==> config.mk <==
export PLATFORM = asap7
export DESIGN_NAME = m_int_ctrl_flat
export DESIGN_NICKNAME = d
export VERILOG_FILES = /design/src/rtl/m_int_ctrl_pkg.sv /design/src/rtl/m_int_ctrl_if.sv /design/src/rtl/m_int_ctrl_src.sv /design/src/rtl/m_int_ctrl.sv /design/src/flat_wrapper.sv
export SDC_FILE = /design/constraint.sdc
export NUM_CORES = 1
export LEC_CHECK = 0
export BUFFER_PORTS_ARGS = -buffer_cell BUFx2_ASAP7_75t_R
export CORE_ASPECT_RATIO = 0.75
export CORE_MARGIN = 2.5
export CORE_UTILIZATION = 50
export CORNER = WC
export DETAILED_ROUTE_END_ITERATION = 10
export GPL_TIMING_DRIVEN = 0
export PLACE_DENSITY = 0.95
export SLEW_MARGIN = 25
export SYNTH_ARGS = -nofsm -noshare
export SYNTH_HDL_FRONTEND = slang
export SYNTH_SLANG_ARGS = --single-unit
==> constraint.sdc <==
# times in ps, capacitances in fF
create_clock -name Clk -period 1025 [get_ports Clk]
set_input_delay 153.75 -clock Clk [delete_from_list [all_inputs] [get_ports Clk]]
set_output_delay 153.75 -clock Clk [all_outputs]
set_load 0.5 [all_outputs]
==> src/rtl/m_int_ctrl_pkg.sv <==
// Shared constants and helpers for the m_int_ctrl interrupt controller.
// Register word offsets, source count and counter ceiling live here.
package m_int_ctrl_pkg;

  localparam int         ic_nsrc    = 6;
  localparam logic [1:0] ic_pend    = 2'd0;
  localparam logic [1:0] ic_mask    = 2'd1;
  localparam logic [1:0] ic_mode    = 2'd2;
  localparam logic [1:0] ic_stat    = 2'd3;
  localparam logic [7:0] ic_cnt_max = 8'hFF;

  // Index of the lowest set bit; bit 0 has the highest priority.
  function automatic logic [2:0] f_low_idx(input logic [ic_nsrc-1:0] v);
    logic [2:0] idx;
    idx = '0;
    for (int i = ic_nsrc - 1; i >= 0; i--) begin
      if (v[i]) idx = 3'(i);
    end
    return idx;
  endfunction

endpackage

==> src/rtl/m_int_ctrl_if.sv <==
// Bridge register bus plus the interrupt lines into and out of m_int_ctrl.
// master = bridge/CP0 side, slave = controller side.
interface m_int_ctrl_if #(parameter int NSRC = 6);
  logic            WE;
  logic [1:0]      Addr;
  logic [31:0]     DIn;
  logic [31:0]     DOut;
  logic            IntTaken;
  logic [NSRC-1:0] IrqIn;
  logic [NSRC-1:0] HWInt;

  modport master (output WE, Addr, DIn, IntTaken, IrqIn, input DOut, HWInt);
  modport slave  (input WE, Addr, DIn, IntTaken, IrqIn, output DOut, HWInt);
endinterface

==> src/rtl/m_int_ctrl_src.sv <==
// One interrupt source: pending bit plus edge/level mode and W1C clear.
// Edge mode, MODE register and irq_prev exist only with INT_CTRL_EDGE_EN defined.
module m_int_src (
  input  logic Clk,
  input  logic Reset,
  input  logic IrqIn,
  input  logic ModeWE,
  input  logic ModeIn,
  input  logic Clr,
  output logic Pend,
  output logic Mode
);

`ifdef INT_CTRL_EDGE_EN
  logic irq_prev;

  // Not reset: a line held high through reset must not look like a new edge.
  always_ff @(posedge Clk) irq_prev <= IrqIn;

  always_ff @(posedge Clk) begin
    if (Reset) begin
      Pend <= 1'b0;
      Mode <= 1'b0;
    end else begin
      if (Mode) Pend <= (IrqIn & ~irq_prev) | (Pend & ~Clr);
      else      Pend <= IrqIn;
      if (ModeWE) Mode <= ModeIn;
    end
  end
`else
  logic unused_in;
  assign unused_in = ModeWE ^ ModeIn ^ Clr;
  assign Mode      = 1'b0;

  always_ff @(posedge Clk) begin
    if (Reset) Pend <= 1'b0;
    else       Pend <= IrqIn;
  end
`endif

endmodule

==> src/rtl/m_int_ctrl.sv <==
// Memory-mapped interrupt controller: per-source pending, mask, taken bookkeeping.
// Optional edge-triggered sources and MODE register via INT_CTRL_EDGE_EN.
module m_int_ctrl
  import m_int_ctrl_pkg::*;
#(
  parameter int NSRC = ic_nsrc
) (
  input logic         Clk,
  input logic         Reset,
  m_int_ctrl_if.slave bus
);

  logic [NSRC-1:0] pend;
  logic [NSRC-1:0] mode;
  logic [NSRC-1:0] mask;
  logic [NSRC-1:0] clr;
  logic [NSRC-1:0] hwint;
  logic [7:0]      cnt;
  logic [2:0]      last;
  logic            pend_we;
  logic            mask_we;
  logic            mode_we;
  logic            stat_we;
  logic [31:0]     dout;
  logic            unused_din;

  assign pend_we = bus.WE && (bus.Addr == ic_pend);
  assign mask_we = bus.WE && (bus.Addr == ic_mask);
  assign mode_we = bus.WE && (bus.Addr == ic_mode);
  assign stat_we = bus.WE && (bus.Addr == ic_stat);
  assign clr     = pend_we ? bus.DIn[NSRC-1:0] : '0;

  assign unused_din = ^bus.DIn[31:NSRC];

  for (genvar i = 0; i < NSRC; i++) begin : g_src
    m_int_src u_src (
      .Clk    (Clk),
      .Reset  (Reset),
      .IrqIn  (bus.IrqIn[i]),
      .ModeWE (mode_we),
      .ModeIn (bus.DIn[i]),
      .Clr    (clr[i]),
      .Pend   (pend[i]),
      .Mode   (mode[i])
    );
  end

  assign hwint     = pend & mask;
  assign bus.HWInt = hwint;

  always_ff @(posedge Clk) begin
    if (Reset)        mask <= '0;
    else if (mask_we) mask <= bus.DIn[NSRC-1:0];
  end

  // Bookkeeping sees the pre-write hwint; a STAT write overrides a same-cycle take.
  always_ff @(posedge Clk) begin
    if (Reset || stat_we) begin
      cnt  <= '0;
      last <= '0;
    end else if (bus.IntTaken && (hwint != '0)) begin
      last <= f_low_idx(hwint);
      if (cnt != ic_cnt_max) cnt <= cnt + 8'd1;
    end
  end

  always_comb begin
    dout = '0;
    case (bus.Addr)
      ic_pend: dout = 32'(pend);
      ic_mask: dout = 32'(mask);
      ic_mode: dout = 32'(mode);
      ic_stat: dout = {21'b0, last, cnt};
      default: dout = '0;
    endcase
  end

  assign bus.DOut = dout;

endmodule

==> src/flat_wrapper.sv <==
// flat-port wrapper written by rule: the top's interface ports become plain ports
module m_int_ctrl_flat import m_int_ctrl_pkg::*;
#(
  parameter int NSRC = ic_nsrc
)
  (Clk, Reset, bus_WE, bus_Addr, bus_DIn, bus_IntTaken, bus_IrqIn, bus_DOut, bus_HWInt);
  m_int_ctrl_if #(.NSRC(NSRC)) bus_i ();
  input logic Clk;
  input logic Reset;
  input wire logic [$bits(bus_i.WE)-1:0] bus_WE;
  input wire logic [$bits(bus_i.Addr)-1:0] bus_Addr;
  input wire logic [$bits(bus_i.DIn)-1:0] bus_DIn;
  input wire logic [$bits(bus_i.IntTaken)-1:0] bus_IntTaken;
  input wire logic [$bits(bus_i.IrqIn)-1:0] bus_IrqIn;
  output wire logic [$bits(bus_i.DOut)-1:0] bus_DOut;
  output wire logic [$bits(bus_i.HWInt)-1:0] bus_HWInt;
  assign bus_i.WE = bus_WE;
  assign bus_i.Addr = bus_Addr;
  assign bus_i.DIn = bus_DIn;
  assign bus_i.IntTaken = bus_IntTaken;
  assign bus_i.IrqIn = bus_IrqIn;
  assign bus_DOut = bus_i.DOut;
  assign bus_HWInt = bus_i.HWInt;
  m_int_ctrl #(.NSRC(NSRC)) u_core (.Clk(Clk), .Reset(Reset), .bus(bus_i));
endmodule
== Word level (Yosys, flattened, before mapping) ==
Index checks and enable logic that the tools add are counted.

* Bits in registers: 23
* Input port bits: 44
* Logic and storage cells: 29

* Add/subtract/negate cells: 1
* Equality and inequality tests: 4
* Muxes and demuxes: 7
* Bitwise gates (word level): 1
* Reductions and logical operators: 7

{| class="wikitable"
|+ Operator list
! operator !! number
|-
| 32-bit one-hot mux with 4 select lines || 1
|-
| 3-bit two-way mux || 6
|-
| 8-bit by 1-bit adder with 8-bit output (second input constant) || 1
|-
| 8-bit inequality test (second input constant) || 1
|-
| 6-bit bitwise AND || 1
|-
| 6-bit nonzero test || 1
|-
| 2-bit equality test (second input constant) || 2
|-
| 1-bit logical AND || 3
|-
| 2-bit by 1-bit equality test with 1-bit output (second input constant) || 1
|-
| 2-bit zero test || 1
|-
| 2-bit AND reduction || 1
|-
| 1-bit logical OR || 1
|}

== Logic depth before layout (Yosys ltp) ==
Gate-level depths: netlist (run 1).

* Depth in word-level cells: 7
* Mapped depth: 7
* Depth with buffers taken out: 4

== By module ==
Synthesis (run 1) repeated with hierarchy kept, for this count alone.

* Cells, all modules: 232
* Area total of the unflattened synthesis: 24.961 um^2

{| class="wikitable"
|+ By module, submodules not included
! module !! times used !! cells an instance !! area an instance (um^2) !! sequential area each (um^2)
|-
| m_int_ctrl || 1 || 196 || 21.024 || 4.957
|-
| m_int_src || 6 || 6 || 0.656 || 0.292
|}

== Worst setup path before layout (run 1) ==
No wires, ideal clock.

* Kind: input to output
* Start point: in bus_Addr[1]
* End point: out bus_DOut[1]
* Arrival: 339.2 ps
* Data required time: 871.2 ps
* Slack: 532.0 ps
* Stages on the path: 5
* Path through: BUFx2 BUFx2 NOR2x1 AO21x1 AO22x1

* Word-level cells in the longest chain between the ends: 2

{| class="wikitable"
|+ RTL lines
! item !! line !! source
|-
| start, declared || flat_wrapper.sv:11 || <nowiki>input wire logic [$bits(bus_i.Addr)-1:0] bus_Addr;</nowiki>
|-
| 2-bit equality test, or another cell as far along || m_int_ctrl.sv:69 || <nowiki>case (bus.Addr)</nowiki>
|-
| 32-bit one-hot mux with 4 select lines (*) || m_int_ctrl.sv:69 ||
|-
| end, declared || flat_wrapper.sv:15 || <nowiki>output wire logic [$bits(bus_i.DOut)-1:0] bus_DOut;</nowiki>
|}

Mark *: on every way between the ends. The rest lies on a longest branch, timed or not. The select of a mux whose other input is x is not followed.

== Final worst setup path (run 1) ==
* Start point: in bus_Addr[1]
* End point: out bus_DOut[3]

The elaborated chain is that of the path after synthesis.

==> results.toml, run 1 <==
[route]
vias = 1639
drt-initial-drc-count = 50
drtAntennaViolNets = 0
via_per_inst = 5.85
drc = 0
drt-total-wl_um = 486
dr.pass1.iters = 3
wl_per_cell_um = 1.74

[yosys]
yosysWarnings = 1
synth_ff_type = "DFFHQNx1"
synth_area_um2 = 21.3
syn_inst = 184
synth.most_common_cell = "BUFx2"
ys_seq_elements = 23
synth_area_leader_cell = "DFFHQNx1"
yosysSeqAreaShare_pct = 31.4
syn_area_per_cell_um2 = 0.116
netlist_top_cells_count = "33 x BUFx2, 23 x DFFHQNx1, 22 x INVx1, 15 x AO21x1, 14 x NOR2x1"
async_flop_share_pct = 0
synthDistinctLibCells = 26
synthDominantCellAreaShare_pct = 31.4
yosys-top-cells-area = "DFFHQNx1 31%, BUFx2 11%, AO21x1 6.2%, NOR2x1 5.7%, OA211x2 5.5%"

[sta]
timing.fmax_ghz = 1.85
max-slew-margin-rel_pct = 70.3
setup_tns_ps = 0
period_needed_ps = 540
setup_violations = 0
tightest_slew_ps = 95.0
hold_viol = 0
slew_violations = 0
period_share_pct = 52.7
rsz0062_at_grt = "false"
finClkSkew_ps = 6.32

[clocking]
cts_max_path_buffers = 2
cts_tree = "built"
insertion_delay_ps = 71
cts_setup_buffers = 0
cts-root-buf = "BUFx2"
clock-sinks = 23
cts_buffers = 3
hold_buffers = 0
h-tree-depth = 1
clkTransAtPathRegs_ps = 58
cts_resized = 0

[setup_path]
critPathMaxStageDelay_ps = 62
reg2reg_depth = 5
cp.required_ps = 871
crit_path_frequent_cell = "BUFx2"
worstReg2RegStart = "u_core.mask[1]"
rr_endpoint = "u_core.cnt[4]"
start_kind = "input pin"
path_max_fanout = 10
cp-end-kind = "output port"
critPathKind = "in -> out"
crit_path_top_delay_cell = "BUFx2"
worstPathCellList = "BUFx2, BUFx2, NOR2x1, AO21x1, AO22x1, BUFx2"
crit_arrival_ps = 386
r2r_slack_ps = 644

[global_routing]
grt_pass1_vias = 1524
grt_max_degree = 13
grt-ovfl-total = 0
grt_pass1_wl_um = 759
grt_usage_pct = 4.41

[placement]
dpl_cell_area_um2 = 25.7
port_buffers = 32
dp.final_hpwl_um = 427
gp_congestion = 0.503

[min_path]
hold_path.class = "reg -> reg"
holdPathStages = 1
worst_hold_path.endpoint = "u_core.cnt[7]"
hp-start = "u_core.cnt[7]"

[pwr]
power_density_nw_per_um2 = 1520
p_int_mw = 0.0287
p_sw_mw = 0.0105
leakagePower_nw = 353
vdd_drop_max_mv = 0.680
netSwitchingFraction_pct = 26.5
power.share.clock_pct = 23.1
combPwrFrac_pct = 20.2
p_seq_share_pct = 56.8

[die]
die_h_um = 10.7
dieArea_um2 = 134
fp-row-count = 20
core-area_um2 = 40.2
dieWidth_um = 12.5
initial_utilization_pct = 53.0
ios = 82

[cells_and_area]
nets = 285
area_growth_pct = 21.9
drive_above_1_share_pct = 44.2
final_cell_area_um2 = 26.0
antenna_cells = 0
fillers = 203

[status]
status = "completed"

[job]
max-cap-violations = 0
metal layers:
layer  wire length [µm]  up-vias  global-route usage (%)  part of all wire [%]
M5                   39        0                    1.80                   8.0
M6                    0        0                       0                     0
M4                   54       39                    2.55                    11
M2                  176      808                    8.76                    36
M1                    -      681                       -                     -
M7                    0        -                       0                     0
M3                  215      111                    8.48                    44
sequential cells by signal, indices dropped and copies added, names as in the netlist:
name / flops
u_core.g_src.u_src.Pend: 6
u_core.mask: 6
u_core.last: 3
u_core.cnt: 8
power by group through the flow:
stage	logic, mW	clock network (mW)	registers [mW]
2_1_floorplan	0.00605	0	0.0232
3_3_place_gp	0.00779	0	0.0233
6_report	0.00798	0.00913	0.0225
3_5_place_dp	0.00789	0	0.0234
4_1_cts	0.00791	0.00909	0.0225
5_1_grt	0.00854	0.00969	0.0226
worst max-delay path by stage:
stage,start,cells after the start,end,slack (ps)
CTS,bus_Addr[1],6,bus_DOut[3],485
detailed placement,bus_Addr[1],6,bus_DOut[3],485
floorplan,bus_Addr[1],5,bus_DOut[1],532
global placement,bus_Addr[1],6,bus_DOut[1],488
finish,bus_Addr[1],6,bus_DOut[3],485
global route,bus_Addr[1],6,bus_DOut[3],476
per-stage QoR:
step	setup WS [ps]	hold slack, ps	instances	util [%]	total power, mW
after floorplan	532	83.8	204	-	0.0293
after detailed placement	485	91.1	276	63.9	0.0313
after global placement	488	88.3	276	63.9	0.0311
final	485	89.5	280	64.6	0.0396
after global routing	476	93.9	280	64.6	0.0408
after CTS	485	90.4	280	64.6	0.0395
cell usage in the layout (no fill, tap or decap), types with 2 or more instances in the layout:
master / netlist / final
DFFHQNx1: 23 / 23
OA22x2: 3 / 3
NOR2x1: 14 / 14
AND2x2: 11 / 11
BUFx6f: 2 / 2
AOI21x1: 3 / 3
OAI21x1: 3 / 3
TIELOx1: 1 / 21
AO31x2: 3 / 3
OAI22x1: 3 / 3
AND3x1: 6 / 6
OA211x2: 10 / 10
OA21x2: 2 / 2
INVx1: 22 / 22
OR4x1: 3 / 3
OR3x1: 6 / 6
OR2x2: 3 / 3
AO22x1: 4 / 4
AO21x1: 15 / 15
BUFx2: 33 / 69
NAND2x1: 9 / 9
kinds of logic (layout without fill, tap and decap cells):
kind of cell	count (synthesis)	in the layout	share of synthesized area, %
AOI/OAI and AO/OA	49	49	28.4
and+or+nand+nor	54	54	22.8
DFF	23	23	31.4
other	1	21	0.205
buffers and inverters	57	93	17.2
worst max-delay path, delay by kind of cell:
family          cells  cell delay [ps]
buf+inv             3              129
compound gates      2               76
simple gates        1               25
area by class of cell:
| class | instances | area (µm²) | share of cell area (%) |
|---|---|---|---|
| tie cells | 21 | 0.919 | 3.53 |
| inverters | 22 | 0.962 | 3.70 |
| plain buffers | 35 | 2.70 | 10.4 |
| clock buffers | 4 | 0.292 | 1.12 |
| well taps | 40 | 1.17 | 4.49 |
| repair buffers | 32 | 2.33 | 8.97 |
| flip-flops and latches | 23 | 6.71 | 25.8 |
| multi-input cells | 103 | 10.9 | 42.0 |
No activity file was read; power rests on OpenSTA's default activity.
==> inputs of run 2 (changes only) <==
--- a/config.mk
+++ b/config.mk
@@ -8,11 +8,11 @@
 export BUFFER_PORTS_ARGS = -buffer_cell BUFx2_ASAP7_75t_R
 export CORE_ASPECT_RATIO = 0.75
 export CORE_MARGIN = 2.5
-export CORE_UTILIZATION = 50
+export CORE_UTILIZATION = 48
 export CORNER = WC
 export DETAILED_ROUTE_END_ITERATION = 10
 export GPL_TIMING_DRIVEN = 0
-export PLACE_DENSITY = 0.95
+export PLACE_DENSITY = 0.93
 export SLEW_MARGIN = 25
 export SYNTH_ARGS = -nofsm -noshare
 export SYNTH_HDL_FRONTEND = slang
==> constraint.sdc (replaced) <==
# times in ps, capacitances in fF
create_clock -name Clk -period 545 [get_ports Clk]
set_input_delay 81.75 -clock Clk [delete_from_list [all_inputs] [get_ports Clk]]
set_output_delay 81.75 -clock Clk [all_outputs]
set_load 0.5 [all_outputs]
==> results.toml, run 2 (same netlist as run 1, synthesis figures left out) <==
[status]
status = "completed"

[clocking]
cts_resized = 0
cts-root-buf = "BUFx2"
h-tree-depth = 1
cts_max_path_buffers = 2
cts_setup_buffers = 0
cts_buffers = 3
clock-sinks = 23
cts_tree = "built"
clkTransAtPathRegs_ps = 60
hold_buffers = 0
insertion_delay_ps = 73

[global_routing]
grt_pass1_vias = 1527
grt_usage_pct = 4.29
grt_max_degree = 13
grt-ovfl-total = 0
grt_pass1_wl_um = 741

[placement]
port_buffers = 32
gp_congestion = 0.529
dp_slack_ps = 147
dp.final_hpwl_um = 427

[cells_and_area]
final_common_cell = "BUFx2"
fillers = 229
multi_input_area_um2 = 10.9
nets = 285
seqCellArea_um2 = 6.71
antenna_cells = 0
top_regs = "u_core.cnt x8, u_core.g_src.u_src.Pend x6, u_core.mask x6"
largest_register_ffs = 8
drive_above_1_share_pct = 44.2
area_growth_pct = 21.9
registers.top_by_ff_count = "u_core.cnt"
layout_common_cells = "69 x BUFx2, 23 x DFFHQNx1, 22 x INVx1, 21 x TIELOx1, 15 x AO21x1"

[sta]
hold_viol = 0
period_share_pct = 77.3
max-slew-margin-rel_pct = 69.7
period_needed_ps = 421
finClkSkew_ps = 7.92
setup_tns_ps = 0
slew_violations = 0
timing.fmax_ghz = 2.37
rsz0062_at_grt = "false"
tightest_slew_ps = 96.8
setup_ws_ps = 124
setup_violations = 0

[route]
vias = 1651
drt-total-wl_um = 492
wl_per_cell_um = 1.76
drc = 0
dr.pass1.iters = 2
drtAntennaViolNets = 0
drt-initial-drc-count = 46
via_per_inst = 5.90

[setup_path]
start_kind = "flip-flop"
path_max_fanout = 5
cp-end-kind = "output port"
critPathKind = "reg -> out"
crit_arrival_ps = 340
cp.required_ps = 463

[die]
ios = 82
dieArea_um2 = 137
fp-row-count = 20
dieWidth_um = 12.7
core-area_um2 = 41.1
die_h_um = 10.8
initial_utilization_pct = 51.9

[job]
max-cap-violations = 0

[min_path]
hold_path.class = "in -> reg"

[pwr]
vdd_drop_max_mv = 1.03
power_density_nw_per_um2 = 2860
leakagePower_nw = 353
[run 2: cell counts in the layout (fill, tap and decap cells not counted)]
Identical to the previous run, type by type.
[run 2: worst max-delay path: stages, from the launching register on]
cell	delay [ps]
DFFHQNx1	125
NOR2x1	34
AO21x1	36
AO22x1	40
BUFx2	30
[run 2: path summary, 6_finish.rpt]
| kind | startpoint | to | slack (ps) | depth (start not counted) |
|---|---|---|---|---|
| worst min register to register | u_core.cnt[3] | u_core.cnt[3] | 89 | 1 |
| worst max register to register | u_core.mask[1] | u_core.cnt[4] | 167 | 5 |
| worst min-delay path | bus_IrqIn[2] | u_core.g_src[2].u_src.Pend | 28 | 2 |
| worst max-delay path | u_core.mask[1] | bus_DOut[1] | 124 | 4 |
[run 2: power breakdown]
part	leakage, nW	total [mW]	switching (mW)	internal [mW]
logic	288	0.0148	0.00662	0.00785
clock network	3.77	0.0174	0.0116	0.00584
registers	60.9	0.0423	0.00184	0.0404
[run 2: final cells by class]
| class | instances | area share (%) |
|---|---|---|
| repair buffers | 32 | 8.97 |
| plain buffers | 35 | 10.4 |
| inverters | 22 | 3.70 |
| well taps | 40 | 4.49 |
| multi-input cells | 103 | 42.0 |
| tie cells | 21 | 3.53 |
| clock buffers | 4 | 1.12 |
| flip-flops and latches | 23 | 25.8 |
[run 2: through the flow]
stage	instances	util, %	hold WS, ps	instance area (µm²)	power, mW
2_1_floorplan	204	-	83.8	22.2	0.0548
3_3_place_gp	276	62.5	88.2	25.7	0.0583
3_5_place_dp	276	62.5	91.2	25.7	0.0584
4_1_cts	280	63.2	28.1	26.0	0.0743
5_1_grt	280	63.2	23.4	26.0	0.0765
6_report	280	63.2	27.7	26.0	0.0745
[run 2: routing by layer]
layer  part of all wire [%]  vias up  track usage [%]  routed length (µm)
M6                        0        0                0                   0
M1                        -      681                -                   -
M3                       42      110             7.85                 208
M4                       16       36             3.43                  79
M7                        0        -                0                   0
M5                      6.7        0             1.53                  33
M2                       35      824             8.27                 171
==> inputs of run 3 (changes only) <==
--- a/config.mk
+++ b/config.mk
@@ -8,11 +8,11 @@
 export BUFFER_PORTS_ARGS = -buffer_cell BUFx2_ASAP7_75t_R
 export CORE_ASPECT_RATIO = 0.75
 export CORE_MARGIN = 2.5
-export CORE_UTILIZATION = 48
+export CORE_UTILIZATION = 43
 export CORNER = WC
 export DETAILED_ROUTE_END_ITERATION = 10
 export GPL_TIMING_DRIVEN = 0
-export PLACE_DENSITY = 0.93
+export PLACE_DENSITY = 0.89
 export SLEW_MARGIN = 25
 export SYNTH_ARGS = -nofsm -noshare
 export SYNTH_HDL_FRONTEND = slang
==> constraint.sdc (replaced) <==
# times in ps, capacitances in fF
create_clock -name Clk -period 375 [get_ports Clk]
set_input_delay 56.25 -clock Clk [delete_from_list [all_inputs] [get_ports Clk]]
set_output_delay 56.25 -clock Clk [all_outputs]
set_load 0.5 [all_outputs]
==> results.toml, run 3 (same netlist as run 1, synthesis figures left out) <==
[route]
dr.pass1.iters = 3
wl_m2_um = 190
drt-total-wl_um = 566
drc = 0
dr_wl_m3_um = 258
vias = 1762
via_per_inst = 5.70
m4_length_um = 89
top_layer = "M5"
wl_per_cell_um = 1.83
drtAntennaViolNets = 0
drt-initial-drc-count = 51

[status]
violations = "setup timing"
status = "finished with violations"

[placement]
dpl_cell_area_um2 = 25.8
gp_congestion = 0.535
dp_slack_ps = 4.34
dp_cells = 278
dp.final_hpwl_um = 449
port_buffers = 32

[clocking]
cts_max_path_buffers = 2
h-tree-depth = 1
cts_buffers = 3
cts_tree = "built"
cts-root-buf = "BUFx2"
insertion_delay_ps = 75
clkTransAtPathRegs_ps = 66
clock-sinks = 23

[sta]
tightest_slew_ps = 72.4
period_needed_ps = 383
setup_tns_ps = -8.47
finClkSkew_ps = 8.24
setup_violations = 1
rsz0062_at_grt = "true"
timing.fmax_ghz = 2.61
max-slew-margin-rel_pct = 77.4
hold_viol = 0
slew_violations = 0
period_share_pct = 102
fin_worst_hold_slack_ps = 24.4
setup_ws_ps = -8.47

[die]
dieWidth_um = 13.1
die_h_um = 11.1
ios = 82
core-area_um2 = 45.6
fp-row-count = 21
initial_utilization_pct = 46.8
dieArea_um2 = 146

[min_path]
hold_path.class = "in -> reg"

[pwr]
power_density_nw_per_um2 = 4640
vdd_drop_max_mv = 1.90
leakagePower_nw = 405

[cells_and_area]
layout_common_cells = "89 x BUFx2, 23 x DFFHQNx1, 22 x INVx1, 21 x TIELOx1, 15 x AO21x1"
antenna_cells = 0
final_cell_area_um2 = 28.6
drive_above_1_share_pct = 50.2
final_common_cell = "BUFx2"
largest_register_ffs = 8
registers.top_by_ff_count = "u_core.cnt"
nets = 312
fin_cells = 309
area_growth_pct = 34.3
top_regs = "u_core.cnt x8, u_core.g_src.u_src.Pend x6, u_core.mask x6"

[global_routing]
grt_pass1_wl_um = 819
grt_pass1_vias = 1604
grt_usage_pct = 4.43
grt_max_degree = 15
grt-ovfl-total = 0

[setup_path]
cp-end-kind = "output port"
crit_arrival_ps = 327
cp.required_ps = 319
start_kind = "flip-flop"
critPathKind = "reg -> out"
path_max_fanout = 5

[job]
max-cap-violations = 0
run 3: cell types whose count changed in the layout (fill, tap and decap cells not counted), sizes merged:
cell | before | now
BUF | 71 | 98
run 3: metrics by stage:
step / total power, mW / utilization [%]
CTS: 0.131 / 60.6
global placement: 0.0846 / 56.5
detailed placement: 0.0849 / 56.5
finish: 0.133 / 62.8
floorplan: 0.0795 / -
global route: 0.136 / 62.8
run 3: layer usage:
layer / vias up / GRT usage [%]
M7: - / 0
M6: 0 / 0
M5: 0 / 1.37
M4: 32 / 3.39
M3: 132 / 8.51
M2: 863 / 8.40
M1: 735 / -
run 3: worst max-delay path: stages (launching register included):
cell      delay [ps]
DFFHQNx1          91
BUFx6f            33
NAND2x2           12
OA211x2           53
AO21x1            35
BUFx3             28
run 3: area by class of cell:
cell class | count | area (µm²)
Multi-Input combinational cell | 103 | 11.0
Clock buffer | 4 | 0.656
Sequential cell | 23 | 6.71
Tie cell | 21 | 0.919
Tap cell | 42 | 1.22
Fill cell | 246 | 17.0
Timing Repair Buffer | 60 | 4.58
Inverter | 22 | 0.962
Buffer | 34 | 2.62
run 3: power breakdown:
part	switching [mW]	internal, mW
sequential	0.00200	0.0587
combinational	0.0116	0.0143
clock	0.0184	0.0274
run 3: repair_timing:
item                                    4_1_cts  5_1_grt
setup buffers                                 9       13
endpoints found under the setup margin        6        6
pin swaps                                     1        0
endpoints found under the hold margin         4        2
resized for setup                             4        2
hold buffers                                  4        2
run 3: worst paths after layout:
path                   from                         end  slack, ps  depth (start not counted)
max           u_core.cnt[0]                 bus_DOut[0]         -8                          5
min            bus_IrqIn[0]  u_core.g_src[0].u_src.Pend         24                          3
min reg2reg   u_core.cnt[7]               u_core.cnt[7]         93                          1
max reg2reg  u_core.mask[3]               u_core.cnt[4]          8                          6
